`config.mk`:
```
export PLATFORM = asap7
export DESIGN_NAME = mips_rf_access_ctrl
export DESIGN_NICKNAME = d
export VERILOG_FILES = /design/src/rtl/mips_rf_access_ctrl.sv
export SDC_FILE = /design/constraint.sdc
export NUM_CORES = 1
export LEC_CHECK = 0
export BUFFER_PORTS_ARGS = -buffer_cell BUFx2_ASAP7_75t_R
export CAP_MARGIN = 20
export CELL_PAD_IN_SITES_DETAIL_PLACEMENT = 0
export CELL_PAD_IN_SITES_GLOBAL_PLACEMENT = 2
export CORE_UTILIZATION = 26
export CORNER = BC
export DETAILED_ROUTE_END_ITERATION = 12
export HOLD_SLACK_MARGIN = 10.0
export PLACE_DENSITY = 0.83
export SLEW_MARGIN = 10
export SYNTH_ARGS = -nofsm -noshare
export SYNTH_HDL_FRONTEND = slang
export SYNTH_SLANG_ARGS = --single-unit
```
`constraint.sdc`:
```
# times in ps, capacitances in fF
create_clock -name clk -period 439 [get_ports clk]
set_input_delay 65.85 -clock clk [delete_from_list [all_inputs] [get_ports clk]]
set_output_delay 65.85 -clock clk [all_outputs]
set_load 0.5 [all_outputs]
```
`src/rtl/mips_rf_access_ctrl.sv`:
```
// rtl/mips_rf_access_ctrl.sv - operand read/writeback controller for a MIPS register file
// Optional RF_ACC_STATS_EN adds the fwd_cnt forwarded-accept counter port.
module mips_rf_access_ctrl #(
    parameter int AWL  = 5,
    parameter int DWL  = 32,
    parameter int MODE = 0
) (
    input  logic           clk,
    input  logic           rst,
    input  logic           req_valid,
    output logic           req_ready,
    input  logic [AWL-1:0] req_ra1,
    input  logic [AWL-1:0] req_ra2,
    output logic           rsp_valid,
    input  logic           rsp_ready,
    output logic [DWL-1:0] rsp_rd1,
    output logic [DWL-1:0] rsp_rd2,
    input  logic           wb_valid,
    input  logic [AWL-1:0] wb_wa,
    input  logic [DWL-1:0] wb_wd,
    output logic           rf_wen,
    output logic [AWL-1:0] rf_wa,
    output logic [DWL-1:0] rf_wd,
    output logic [AWL-1:0] rf_ra1,
    output logic [AWL-1:0] rf_ra2,
    input  logic [DWL-1:0] rf_rd1,
    input  logic [DWL-1:0] rf_rd2
`ifdef RF_ACC_STATS_EN
    ,
    output logic [15:0]    fwd_cnt
`endif
);

    typedef enum logic [1:0] {IDLE, WAIT, RESP} state_t;

    localparam logic SYNC_RD = (MODE != 0);

    state_t         state, state_nxt;
    logic           accept;
    logic           load_now, load_wait;
    logic           fwd1, fwd2;
    logic [AWL-1:0] ra1_q, ra2_q;
    logic           fwd1_q, fwd2_q;
    logic           zero1_q, zero2_q;
    logic [DWL-1:0] fwd_d1_q, fwd_d2_q;
    logic [DWL-1:0] op1_now, op2_now;
    logic [DWL-1:0] op1_wait, op2_wait;

    assign req_ready = !rst && ((state == IDLE) || ((state == RESP) && rsp_ready));
    assign accept    = req_valid && req_ready;
    assign rsp_valid = (state == RESP);

    // $zero is architecturally read-only, so writes to it never reach the file
    assign rf_wen = !rst && wb_valid && (wb_wa != '0);
    assign rf_wa  = wb_wa;
    assign rf_wd  = wb_wd;

    assign rf_ra1 = accept ? req_ra1 : ra1_q;
    assign rf_ra2 = accept ? req_ra2 : ra2_q;

    assign fwd1 = wb_valid && (wb_wa == req_ra1) && (req_ra1 != '0);
    assign fwd2 = wb_valid && (wb_wa == req_ra2) && (req_ra2 != '0);

    assign op1_now = (req_ra1 == '0) ? '0 : (fwd1 ? wb_wd : rf_rd1);
    assign op2_now = (req_ra2 == '0) ? '0 : (fwd2 ? wb_wd : rf_rd2);

    // Synchronous-read files deliver data one cycle late; the write seen in
    // the accept cycle may be missing from it, hence the latched forward
    assign op1_wait = zero1_q ? '0 : (fwd1_q ? fwd_d1_q : rf_rd1);
    assign op2_wait = zero2_q ? '0 : (fwd2_q ? fwd_d2_q : rf_rd2);

    always_comb begin
        state_nxt = state;
        load_now  = 1'b0;
        load_wait = 1'b0;
        case (state)
            IDLE: ;
            WAIT: begin
                load_wait = 1'b1;
                state_nxt = RESP;
            end
            RESP: begin
                if (rsp_ready) state_nxt = IDLE;
            end
            default: state_nxt = IDLE;
        endcase
        if (accept) begin
            state_nxt = SYNC_RD ? WAIT : RESP;
            load_now  = !SYNC_RD;
        end
    end

    always_ff @(posedge clk or posedge rst) begin
        if (rst) begin
            state <= IDLE;
        end else begin
            state <= state_nxt;
        end
    end

    always_ff @(posedge clk or posedge rst) begin
        if (rst) begin
            ra1_q    <= '0;
            ra2_q    <= '0;
            fwd1_q   <= 1'b0;
            fwd2_q   <= 1'b0;
            zero1_q  <= 1'b0;
            zero2_q  <= 1'b0;
            fwd_d1_q <= '0;
            fwd_d2_q <= '0;
        end else if (accept) begin
            ra1_q    <= req_ra1;
            ra2_q    <= req_ra2;
            fwd1_q   <= fwd1;
            fwd2_q   <= fwd2;
            zero1_q  <= (req_ra1 == '0);
            zero2_q  <= (req_ra2 == '0);
            fwd_d1_q <= wb_wd;
            fwd_d2_q <= wb_wd;
        end
    end

    always_ff @(posedge clk or posedge rst) begin
        if (rst) begin
            rsp_rd1 <= '0;
            rsp_rd2 <= '0;
        end else if (load_now) begin
            rsp_rd1 <= op1_now;
            rsp_rd2 <= op2_now;
        end else if (load_wait) begin
            rsp_rd1 <= op1_wait;
            rsp_rd2 <= op2_wait;
        end
    end

`ifdef RF_ACC_STATS_EN
    always_ff @(posedge clk or posedge rst) begin
        if (rst) begin
            fwd_cnt <= '0;
        end else if (accept && (fwd1 || fwd2) && (fwd_cnt != 16'hFFFF)) begin
            fwd_cnt <= fwd_cnt + 16'd1;
        end
    end
`endif

endmodule

```
## Word level (Yosys, flattened, before mapping)

Cells that the tools add are included.

- Input bits: 116
- Register bits: 112
- Output and inout bits: 114

- Reduce and logical (&&, ||, !) cells: 19
- Equal/unequal tests: 6
- Muxes and demuxes: 19

Operator list:

| operator | count |
|---|---|
| 2-to-1 mux 32 bit | 12 |
| nonzero test 5 bit | 3 |
| == test 5 bit | 2 |
| zero test 5 bit | 2 |
| 2-to-1 mux 5 bit | 2 |
| logical AND 1 bit | 9 |
| case mux 2 bit (3 select lines) | 1 |
| 2-to-1 mux 2 bit | 2 |
| != test 3 x 1 -> 1 bit, second input constant | 1 |
| == test 2 x 1 -> 1 bit, second input constant | 1 |
| == test 2 bit, second input constant | 1 |
| zero test 2 bit | 1 |
| 2-to-1 mux 1 bit | 2 |
| != test 2 bit, second input constant | 1 |
| AND reduction 2 bit | 1 |
| nonzero test 2 bit | 1 |
| zero test 1 bit | 1 |
| logical OR 1 bit | 1 |

## Depth between registers and ports, before layout

Gate-level depths: netlist of the first run.

- Depth in word-level cells: 7
- Depth in mapped cells: 7
- Mapped depth without buffers: 5

## Worst setup path after synthesis of the first run

OpenSTA, ideal clock, no wires.

- Path kind: input port to output port
- Start point: input port rst
- End point: output port rf_ra1[0]
- Path slack: -15.6 ps
- Path buffers: 3
- Stages on the path: 7
- Arrival time: 388.7 ps
- Data required time: 373.2 ps
- Cells stage by stage: INVx1 -> OA211x2 -> BUFx2 -> BUFx2 -> BUFx2 -> NOR2x1 -> AO21x1

- Word-level cells in the longest chain between the ends: 4

RTL lines:

| item | RTL line | text |
|---|---|---|
| from (decl) | 9 | `input logic rst,` |
| zero test 1 bit (no line) | n/a |  |
| logical AND 1 bit | 49 | `assign req_ready = !rst && ((state == IDLE) \|\| ((state == RESP) && rsp_ready));` |
| logical AND 1 bit | 50 | `assign accept = req_valid && req_ready;` |
| 2-to-1 mux 5 bit | n/a |  |
| to (decl) | 24 | `output logic [AWL-1:0] rf_ra1,` |

Every way passes these cells.

## Worst setup path after layout of the first run

- Start point: register state[1]
- End point: output port rf_ra1[3]

- Word-level cells in the longest chain between the ends: 6

RTL lines:

| item | RTL line | text |
|---|---|---|
| from (decl) | 38 | `state_t state, state_nxt;` |
| from (signal assigned) | 97 | `state <= state_nxt;` |
| == test 2 bit | 49 |  |
| logical AND 1 bit | 49 |  |
| logical OR 1 bit * | 49 |  |
| logical AND 1 bit * | 49 |  |
| logical AND 1 bit * | 50 |  |
| 2-to-1 mux 5 bit * | n/a |  |

Every way passes the cells marked *; elsewhere a longest branch is shown, timed or not.

==> run_results.csv, run 1 <==
group,metric,value,unit
timing,slew_headroom,42.2,%
synthesis,yosysUniqueCellTypes,21,
power,peakVddDrop,1770,uV
synthesis,syn_area,63.5,um^2
timing,fin_skew,2.46,ps
detailed_routing,dr.pass1.iters,4,
critical_path,path_cells,"OA211x2 -> NOR2x1 -> AO21x1 -> BUFx2",
detailed_routing,routed_via_density,6.85,
timing,tns,0,ps
die,die_x,17.6,um
place,dp.cells,813,
clock_tree,clock_path_buffers,2,
power,power_density,8000,nW/um^2
job,cap_violations,0,
critical_path,cp_max_fo,36,
timing,hold_viol,0,
critical_path,max_stage_delay,64,ps
clock_tree,insertion_delay,47,ps
synthesis,synth_top_area_share,44.8,%
critical_path,critPathBufInv,1,
synthesis,ys_seq_area_share,44.8,%
synthesis,ys_ff_latch,75,
clock_tree,clock_sinks,75,
die,die_y,17.6,um
place,place_hpwl,1.44,mm
finish,nNetsFinal,826,
finish,drive_above_1_share,37.7,%
finish,antenna_cells,0,
critical_path,path_class,"flip-flop to output pin",
clock_tree,cts_made_buffers,9,
clock_tree,cts_setup_buffers,0,
detailed_routing,drc,0,
timing,setup-violations-final,0,
timing,slew_viol_final,0,
synthesis,syn_inst,469,
worst_hold_path,min_path_type,"input pin to flip-flop",
global_route,overflow,0,
die,ioPinCount,230,
critical_path,path_delay_family,"compound AO/OA/AOI/OAI gates",
finish,fin_cells,828,
finish,fin_util,34.6,%
synthesis,yosys_warnings,1,
detailed_routing,drtIter0Drc,124,
detailed_routing,vias,5670,
detailed_routing,wl,2.00,mm
synthesis,yosysTopAreaCell,"DFFASRHQNx1",
timing,period_needed,287,ps
place,io_buffers,229,
critical_path,worstPathRequired,373,ps
synthesis,syn_avg_cell_area,0.135,um^2
global_route,grt_use_total,7.59,%
timing,whs,32.0,ps
global_route,grt_max_degree,78,
die,core,239,um^2
clock_tree,cts-resized-gates,0,
finish,syn_to_final_growth,30.6,%
die,dieArea,311,um^2
critical_path,crit_arrival,222,ps
timing,rsz0062_at_grt,"no",
clock_tree,cts_hold_buffers,0,
power,p_leak,36.2,nW
synthesis,synth_area_leaders,"DFFASRHQNx1 (45%), AND3x1 (18%), AO221x1 (15%)",
critical_path,startpoint_type,"flip-flop",
timing,clock.fmax,3480,MHz
place,dp_slack,139,ps
detailed_routing,drtAntennaViolNets,0,
clock_tree,cts_root_buffer,"BUFx4",
detailed_routing,wl_per_cell,2.42,um
die,fp-row-count,57,
place,place_congestion,0.535,
die,start_util,26.5,%
global_route,grt_pass1_vias,5410,
timing,setup_slack,152,ps
outcome,status,"complete, no violations",
clock_tree,htree_levels,3,
global_route,grt_pass1_wl,2.91,mm
critical_path,cpMaxStageDelayCell,"OA211x2",
timing,worst_slew_pin_slew,185,ps
timing,post-route-period-util,65.5,%
clock_tree,clk_pin_slew,18,ps
clock_tree,cts_tree,"built",
critical_path,cp-end-kind,"output pin",
-- flip-flops by register name (all words and copies together) (netlist names) --
register,count
rsp_rd1,32
rsp_rd2,32
state,1
ra1_q,5
ra2_q,5
-- logic make-up after synthesis --
family / count (synthesis) / synth area share, %
buffers and inverters: 153 / 14.6
other: 1 / 0.0689
xor gates and xnor gates: 6 / 1.52
AOI/OAI and AO/OA: 81 / 17.5
DFF: 75 / 44.8
and+or+nand+nor: 153 / 21.5
-- synthesized netlist by cell type --
cell type,number
INVx1,72
AND4x1,1
OA211x2,4
AND3x2,1
XNOR2x2,5
BUFx2,77
OR5x1,3
XOR2x2,1
NAND3x1,2
NAND2x1,1
AO221x1,64
AO21x1,11
BUFx6f,3
BUFx3,1
TIEHIx1,1
AND2x2,4
AOI221x1,1
AND3x1,129
OA222x2,1
DFFASRHQNx1,75
NOR2x1,12
-- through the flow --
stage          cell area, um^2  power, W
2_1_floorplan             66.8  0.000408
3_3_place_gp              81.4  0.000503
3_5_place_dp              81.4  0.000504
4_1_cts                   82.9  0.000670
5_1_grt                   82.9  0.000687
6_report                  82.9  0.000663
-- routing by layer --
layer	GRT usage, %	wire [um]
M2	16.2	747
M3	14.5	905
M4	4.12	231
M5	2.58	120
M6	0	0
M7	0	0
-- worst paths after layout --
path	startpoint	endpoint	slack [ps]	cells past startpoint
min in group asynchronous	rst	rsp_rd1[0]$_DFFE_PP0P_	39	3
worst max-delay path	state[1]$_DFFE_PP0P_	rf_ra1[3]	152	4
worst min register to register	rsp_rd2[23]$_DFFE_PP0P_	rsp_rd2[23]$_DFFE_PP0P_	51	2
worst max register to register	state[1]$_DFFE_PP0P_	rsp_rd1[26]$_DFFE_PP0P_	187	5
max in group asynchronous	rst	rsp_rd2[14]$_DFFE_PP0P_	350	3
worst min-delay path	req_valid	state[1]$_DFFE_PP0P_	32	2
-- final cells by class --
class / instances / area (um^2)
fill: 1244 / 156
tie: 75 / 3.28
timing repair buffer: 237 / 17.5
sequential: 75 / 28.4
inverter: 72 / 3.16
clock buffer: 11 / 1.22
multi-input combinational: 240 / 25.7
tap: 114 / 3.32
clock inverter: 4 / 0.306
-- report_power, final --
group	internal [W]	total, W	switching [W]	leakage [nW]
registers	0.000266	0.000281	0.0000143	8.55
clock network	0.0000721	0.000168	0.0000955	1.17
logic	0.000115	0.000215	0.0000997	26.5
-- layout by cell type (no fill, tap or decap), types with 2 or more instances in the layout --
master	count
AND2x2	4
AND3x1	129
AO21x1	11
AO221x1	64
BUFx2	230
BUFx3	7
BUFx4	9
DFFASRHQNx1	75
INVx1	71
INVx3	3
NAND3x1	2
NOR2x1	12
OA211x2	4
OR5x1	3
TIEHIx1	75
XNOR2x2	5
Power figures use the tool's default switching activity.
==> run 2: changes to the inputs <==
--- a/config.mk
+++ b/config.mk
@@ -9,11 +9,11 @@
 export CAP_MARGIN = 20
 export CELL_PAD_IN_SITES_DETAIL_PLACEMENT = 0
 export CELL_PAD_IN_SITES_GLOBAL_PLACEMENT = 2
-export CORE_UTILIZATION = 26
+export CORE_UTILIZATION = 29
 export CORNER = BC
 export DETAILED_ROUTE_END_ITERATION = 12
 export HOLD_SLACK_MARGIN = 10.0
-export PLACE_DENSITY = 0.83
+export PLACE_DENSITY = 0.87
 export SLEW_MARGIN = 10
 export SYNTH_ARGS = -nofsm -noshare
 export SYNTH_HDL_FRONTEND = slang
==> constraint.sdc (replaced) <==
# times in ps, capacitances in fF
create_clock -name clk -period 288 [get_ports clk]
set_input_delay 43.2 -clock clk [delete_from_list [all_inputs] [get_ports clk]]
set_output_delay 43.2 -clock clk [all_outputs]
set_load 0.5 [all_outputs]
==> run_results.csv, run 2 (same netlist as run 1, synthesis figures left out) <==
group,metric,value,unit
outcome,status,"complete, no violations",
job,cap_violations,0,
global_route,grt_max_degree,78,
finish,fin_cells,834,
global_route,use_m2,17.6,%
die,fp-row-count,54,
power,p_leak,37.5,nW
timing,slew_headroom,62.4,%
timing,tns,0,ps
critical_path,cp-end-kind,"output pin",
critical_path,cp_max_fo,27,
clock_tree,cts_tree,"built",
power,power_density,12300,nW/um^2
clock_tree,insertion_delay,47,ps
detailed_routing,drtIter0Drc,182,
finish,drive_above_1_share,38.7,%
critical_path,worstReg2RegStart,"state[1]$_DFFE_PP0P_",
global_route,grt_pass1_vias,5607,
critical_path,max_stage_delay,56,ps
die,start_util,29.5,%
worst_hold_path,whs_endpoint,"ra1_q[2]$_DFF_PP0_",
finish,nNetsFinal,838,
detailed_routing,wl_per_cell,2.31,um
place,io_buffers,229,
clock_tree,clock_path_buffers,2,
worst_hold_path,min_path_type,"input pin to flip-flop",
finish,top_regs,"rsp_rd1 (32), rsp_rd2 (32)",
finish,antenna_cells,0,
die,dieArea,282,um^2
clock_tree,clock_sinks,75,
worst_hold_path,worstHoldStart,"req_ra1[2]",
critical_path,crit_arrival,209,ps
power,peakVddDrop,2500,uV
die,core,215,um^2
critical_path,rr_endpoint,"rsp_rd1[19]$_DFFE_PP0P_",
clock_tree,cts_made_buffers,9,
critical_path,r2r_cells,4,
finish,final_common_cell,"BUFx2",
finish,final_cell_mix,"BUFx2 (237), AND3x1 (129), DFFASRHQNx1 (75), TIEHIx1 (75), INVx1 (71)",
place,place_hpwl,1.46,mm
timing,clock.fmax,3970,MHz
critical_path,r2r_slack,58,ps
timing,slew_viol_final,0,
finish,syn_to_final_growth,32.1,%
clock_tree,cts_root_buffer,"BUFx4",
critical_path,path_cells,"OA211x2 -> NOR2x1 -> AO21x1 -> BUFx2",
detailed_routing,routed_via_density,6.85,
worst_hold_path,hold_path_depth,2,
timing,period_needed,252,ps
clock_tree,htree_levels,3,
detailed_routing,vias,5710,
timing,fin_skew,2.77,ps
global_route,use_m3,15.5,%
detailed_routing,wl,1.93,mm
critical_path,cpMaxStageDelayCell,"OA211x2",
timing,worst_slew_pin_slew,120,ps
critical_path,startpoint_type,"flip-flop",
detailed_routing,drtAntennaViolNets,0,
die,die_y,16.8,um
timing,hold_viol,0,
global_route,overflow,0,
critical_path,worstPathRequired,245,ps
critical_path,path_class,"flip-flop to output pin",
clock_tree,clk_pin_slew,18,ps
global_route,grt_use_total,8.08,%
global_route,grt_pass1_wl,2.88,mm
timing,post-route-period-util,87.4,%
detailed_routing,drc,0,
die,die_x,16.8,um
place,dp.cells,814,
place,place_congestion,0.544,
clock_tree,cts-resized-gates,0,
timing,setup-violations-final,0,
global_route,globalRoutem4Util,3.31,%
die,ioPinCount,230,
global_route,busiest_layer,"M2",
detailed_routing,dr.pass1.iters,4,
timing,rsz0062_at_grt,"no",
[run 2: changes by cell type in the layout (fill, tap and decap cells not counted)]
cell,change
BUFx3,+7
BUFx12,+1
INVx4,-1
BUFx2,+7
INVx2,-1
INVx3,-1
[run 2: critical path, delay by kind of cell (launching register included)]
kind | cells | cell delay, ps
compound gates | 2 | 77
flops | 1 | 49
buf+inv | 1 | 15
simple gates | 1 | 15
[run 2: how the worst max path moves through the flow]
stage	start	to	slack [ps]	depth (start not counted)
after global routing	state[1]$_DFFE_PP0P_	rf_ra1[0]	25	4
after detailed placement	rst	rsp_rd2[12]$_DFFE_PP0P_	48	6
after floorplan	rst	rf_ra1[0]	8	7
final	state[1]$_DFFE_PP0P_	rf_ra1[0]	36	4
after global placement	rst	rsp_rd2[10]$_DFFE_PP0P_	51	6
after CTS	state[1]$_DFFE_PP0P_	rf_ra1[3]	34	4
[run 2: timing repair]
action,CTS,global route
hold buffers,2,3
setup buffers,0,0
hold endpoints to repair,2,3
[run 2: per-layer routing]
layer,routed length (um),part of all wire [%]
M2,712,37
M4,220,11
M3,887,46
M6,0,0
M5,108,5.6
M7,0,0
[run 2: where the power goes]
part / internal [W] / leakage (nW) / switching (W)
Clock: 0.000136 / 1.32 / 0.000136
Sequential: 0.000406 / 8.55 / 0.0000218
Combinational: 0.000178 / 27.7 / 0.000153
Total: 0.000720 / 37.5 / 0.000311
[run 2: layout make-up]
cell class                 count  area, um^2
fill                        1134         131
sequential                    75        28.4
multi-input combinational    240        25.7
timing repair buffer         249        18.4
tie                           75        3.28
inverter                      72        3.18
tap                          108        3.15
clock buffer                  14        1.60
clock inverter                 1      0.0729
[run 2: stage by stage]
stage / util, % / cell area [um^2] / worst slack (ps) / power (W) / hold slack [ps]
after global placement: 38.1 / 81.9 / 51.0 / 0.000765 / 51.0
after detailed placement: 38.1 / 81.9 / 47.5 / 0.000768 / 51.1
final: 39.0 / 83.9 / 36.3 / 0.00103 / 12.9
after global routing: 39.0 / 83.9 / 25.5 / 0.00107 / 9.90
after CTS: 38.9 / 83.7 / 34.0 / 0.00104 / 10.3
after floorplan: - / 66.8 / 8.34 / 0.000621 / 45.5
==> run 3: changes to the inputs <==
--- a/config.mk
+++ b/config.mk
@@ -12,8 +12,9 @@
 export CORE_UTILIZATION = 29
 export CORNER = BC
 export DETAILED_ROUTE_END_ITERATION = 12
+export GPL_ROUTABILITY_DRIVEN = 0
 export HOLD_SLACK_MARGIN = 10.0
-export PLACE_DENSITY = 0.87
+export PLACE_DENSITY_LB_ADDON = 0.2
 export SLEW_MARGIN = 10
 export SYNTH_ARGS = -nofsm -noshare
 export SYNTH_HDL_FRONTEND = slang
==> run_results.csv, run 3 (same netlist as run 1, synthesis figures left out) <==
group,metric,value,unit
outcome,status,"complete, no violations",
finish,final_cell_mix,"BUFx2 (236), AND3x1 (129), DFFASRHQNx1 (75), TIEHIx1 (75), INVx1 (71)",
detailed_routing,vias,5714,
job,cap_violations,0,
die,die_x,16.8,um
clock_tree,insertion_delay,46,ps
timing,tns,0,ps
place,io_buffers,229,
timing,period_needed,266,ps
critical_path,path_class,"flip-flop to output pin",
die,ioPinCount,230,
die,start_util,29.5,%
detailed_routing,wl_per_cell,2.38,um
clock_tree,clock_path_buffers,2,
clock_tree,cts_made_buffers,9,
detailed_routing,wl,1.98,mm
detailed_routing,drc,0,
power,peakVddDrop,3070,uV
clock_tree,clk_pin_slew,18,ps
clock_tree,clock_sinks,75,
finish,fin_util,39.0,%
timing,slew_viol_final,0,
place,place_area,81.7,um^2
global_route,grt_use_total,8.35,%
timing,setup_slack,21.6,ps
finish,syn_to_final_growth,32.1,%
critical_path,worstPathRequired,245,ps
timing,post-route-period-util,92.5,%
detailed_routing,routed_via_density,6.87,
timing,hold_viol,0,
global_route,grt_pass1_wl,2.94,mm
finish,multi_input_area,25.7,um^2
global_route,grt_pass1_vias,5366,
critical_path,cp-end-kind,"output pin",
clock_tree,cts-resized-gates,0,
clock_tree,cts_root_buffer,"BUFx4",
finish,nFillCells,1151,
finish,fin_area,83.9,um^2
timing,worst_slew_pin_slew,121,ps
finish,drive_above_1_share,38.5,%
timing,fin_skew,2.34,ps
timing,rsz0062_at_grt,"no",
finish,top_regs,"rsp_rd1 (32), rsp_rd2 (32)",
worst_hold_path,min_path_type,"input pin to flip-flop",
timing,setup-violations-final,0,
clock_tree,htree_levels,3,
place,dp_slack,46.3,ps
global_route,grt_max_degree,78,
critical_path,path_cells,"OA211x2 -> BUFx6f -> NOR2x1 -> AO21x1 -> BUFx2",
global_route,overflow,0,
timing,whs,12.5,ps
power,p_leak,37.5,nW
critical_path,startpoint_type,"flip-flop",
critical_path,cpMaxStageDelayCell,"DFFASRHQNx1",
clock_tree,cts_tree,"built",
timing,slew_headroom,62.2,%
die,core,215,um^2
place,place_hpwl,1.43,mm
finish,antenna_cells,0,
detailed_routing,drtAntennaViolNets,0,
die,dieArea,282,um^2
die,fp-row-count,54,
critical_path,critPathBufInv,2,
die,die_y,16.8,um
power,power_density,12400,nW/um^2
critical_path,path_delay_family,"compound AO/OA/AOI/OAI gates",
timing,clock.fmax,3750,MHz
detailed_routing,dr.pass1.iters,4,
finish,seqCellArea,28.4,um^2
detailed_routing,drtIter0Drc,143,
finish,nNetsFinal,836,
critical_path,crit_arrival,223,ps
finish,final_common_cell,"BUFx2",
critical_path,cp_max_fo,33,
critical_path,max_stage_delay,49,ps
-- run 3: changes by cell type in the layout (fill, tap and decap cells not counted), sizes merged --
| cell | delta |
|---|---|
| BUF | -2 |
-- run 3: final timing paths --
path	startpoint	end	slack (ps)	cells past startpoint
min in group asynchronous	rst	ra2_q[0]$_DFF_PP0_	22	3
hold reg to reg	rsp_rd2[13]$_DFFE_PP0P_	rsp_rd2[13]$_DFFE_PP0P_	51	2
setup reg to reg	state[1]$_DFFE_PP0P_	rsp_rd1[16]$_DFFE_PP0P_	74	4
max in group asynchronous	rst	rsp_rd1[14]$_DFFE_PP0P_	232	3
setup / recovery	state[1]$_DFFE_PP0P_	rf_ra1[0]	22	5
hold / removal	req_ra1[3]	ra1_q[3]$_DFF_PP0_	12	2
-- run 3: metrics by stage --
step           std cells  power (W)
2_1_floorplan        543   0.000621
3_3_place_gp         811   0.000768
3_5_place_dp         811   0.000769
4_1_cts              828    0.00105
5_1_grt              832    0.00108
6_report             832    0.00104
-- run 3: repair_timing --
item | CTS | global route
hold buffers | 2 | 4
setup endpoints to repair | 0 | 0
hold endpoints to repair | 2 | 4
setup buffers | 0 | 0
-- run 3: layer usage --
layer | vias to the layer above | wire length, um | part of all wire (%) | global-route usage [%]
M1 | 2043 | - | - | -
M2 | 3083 | 788 | 40 | 19.8
M3 | 457 | 856 | 43 | 14.9
M4 | 131 | 216 | 11 | 3.06
M5 | 0 | 120 | 6.1 | 3.62
M6 | 0 | 0 | 0 | 0
M7 | - | 0 | 0 | 0
-- run 3: where the power goes --
group / internal (W) / leakage [nW] / switching, W
clock: 0.000143 / 1.39 / 0.000137
sequential: 0.000406 / 8.55 / 0.0000215
combinational: 0.000178 / 27.6 / 0.000153
total: 0.000727 / 37.5 / 0.000312
-- run 3: final cells by class --
type                            count  area share [%]
Clock buffer                       14            2.02
Clock inverter                      1          0.0869
Inverter                           72            3.79
Multi-Input combinational cell    240            30.7
Sequential cell                    75            33.9
Tap cell                          108            3.75
Tie cell                           75            3.91
Timing Repair Buffer              247            21.9
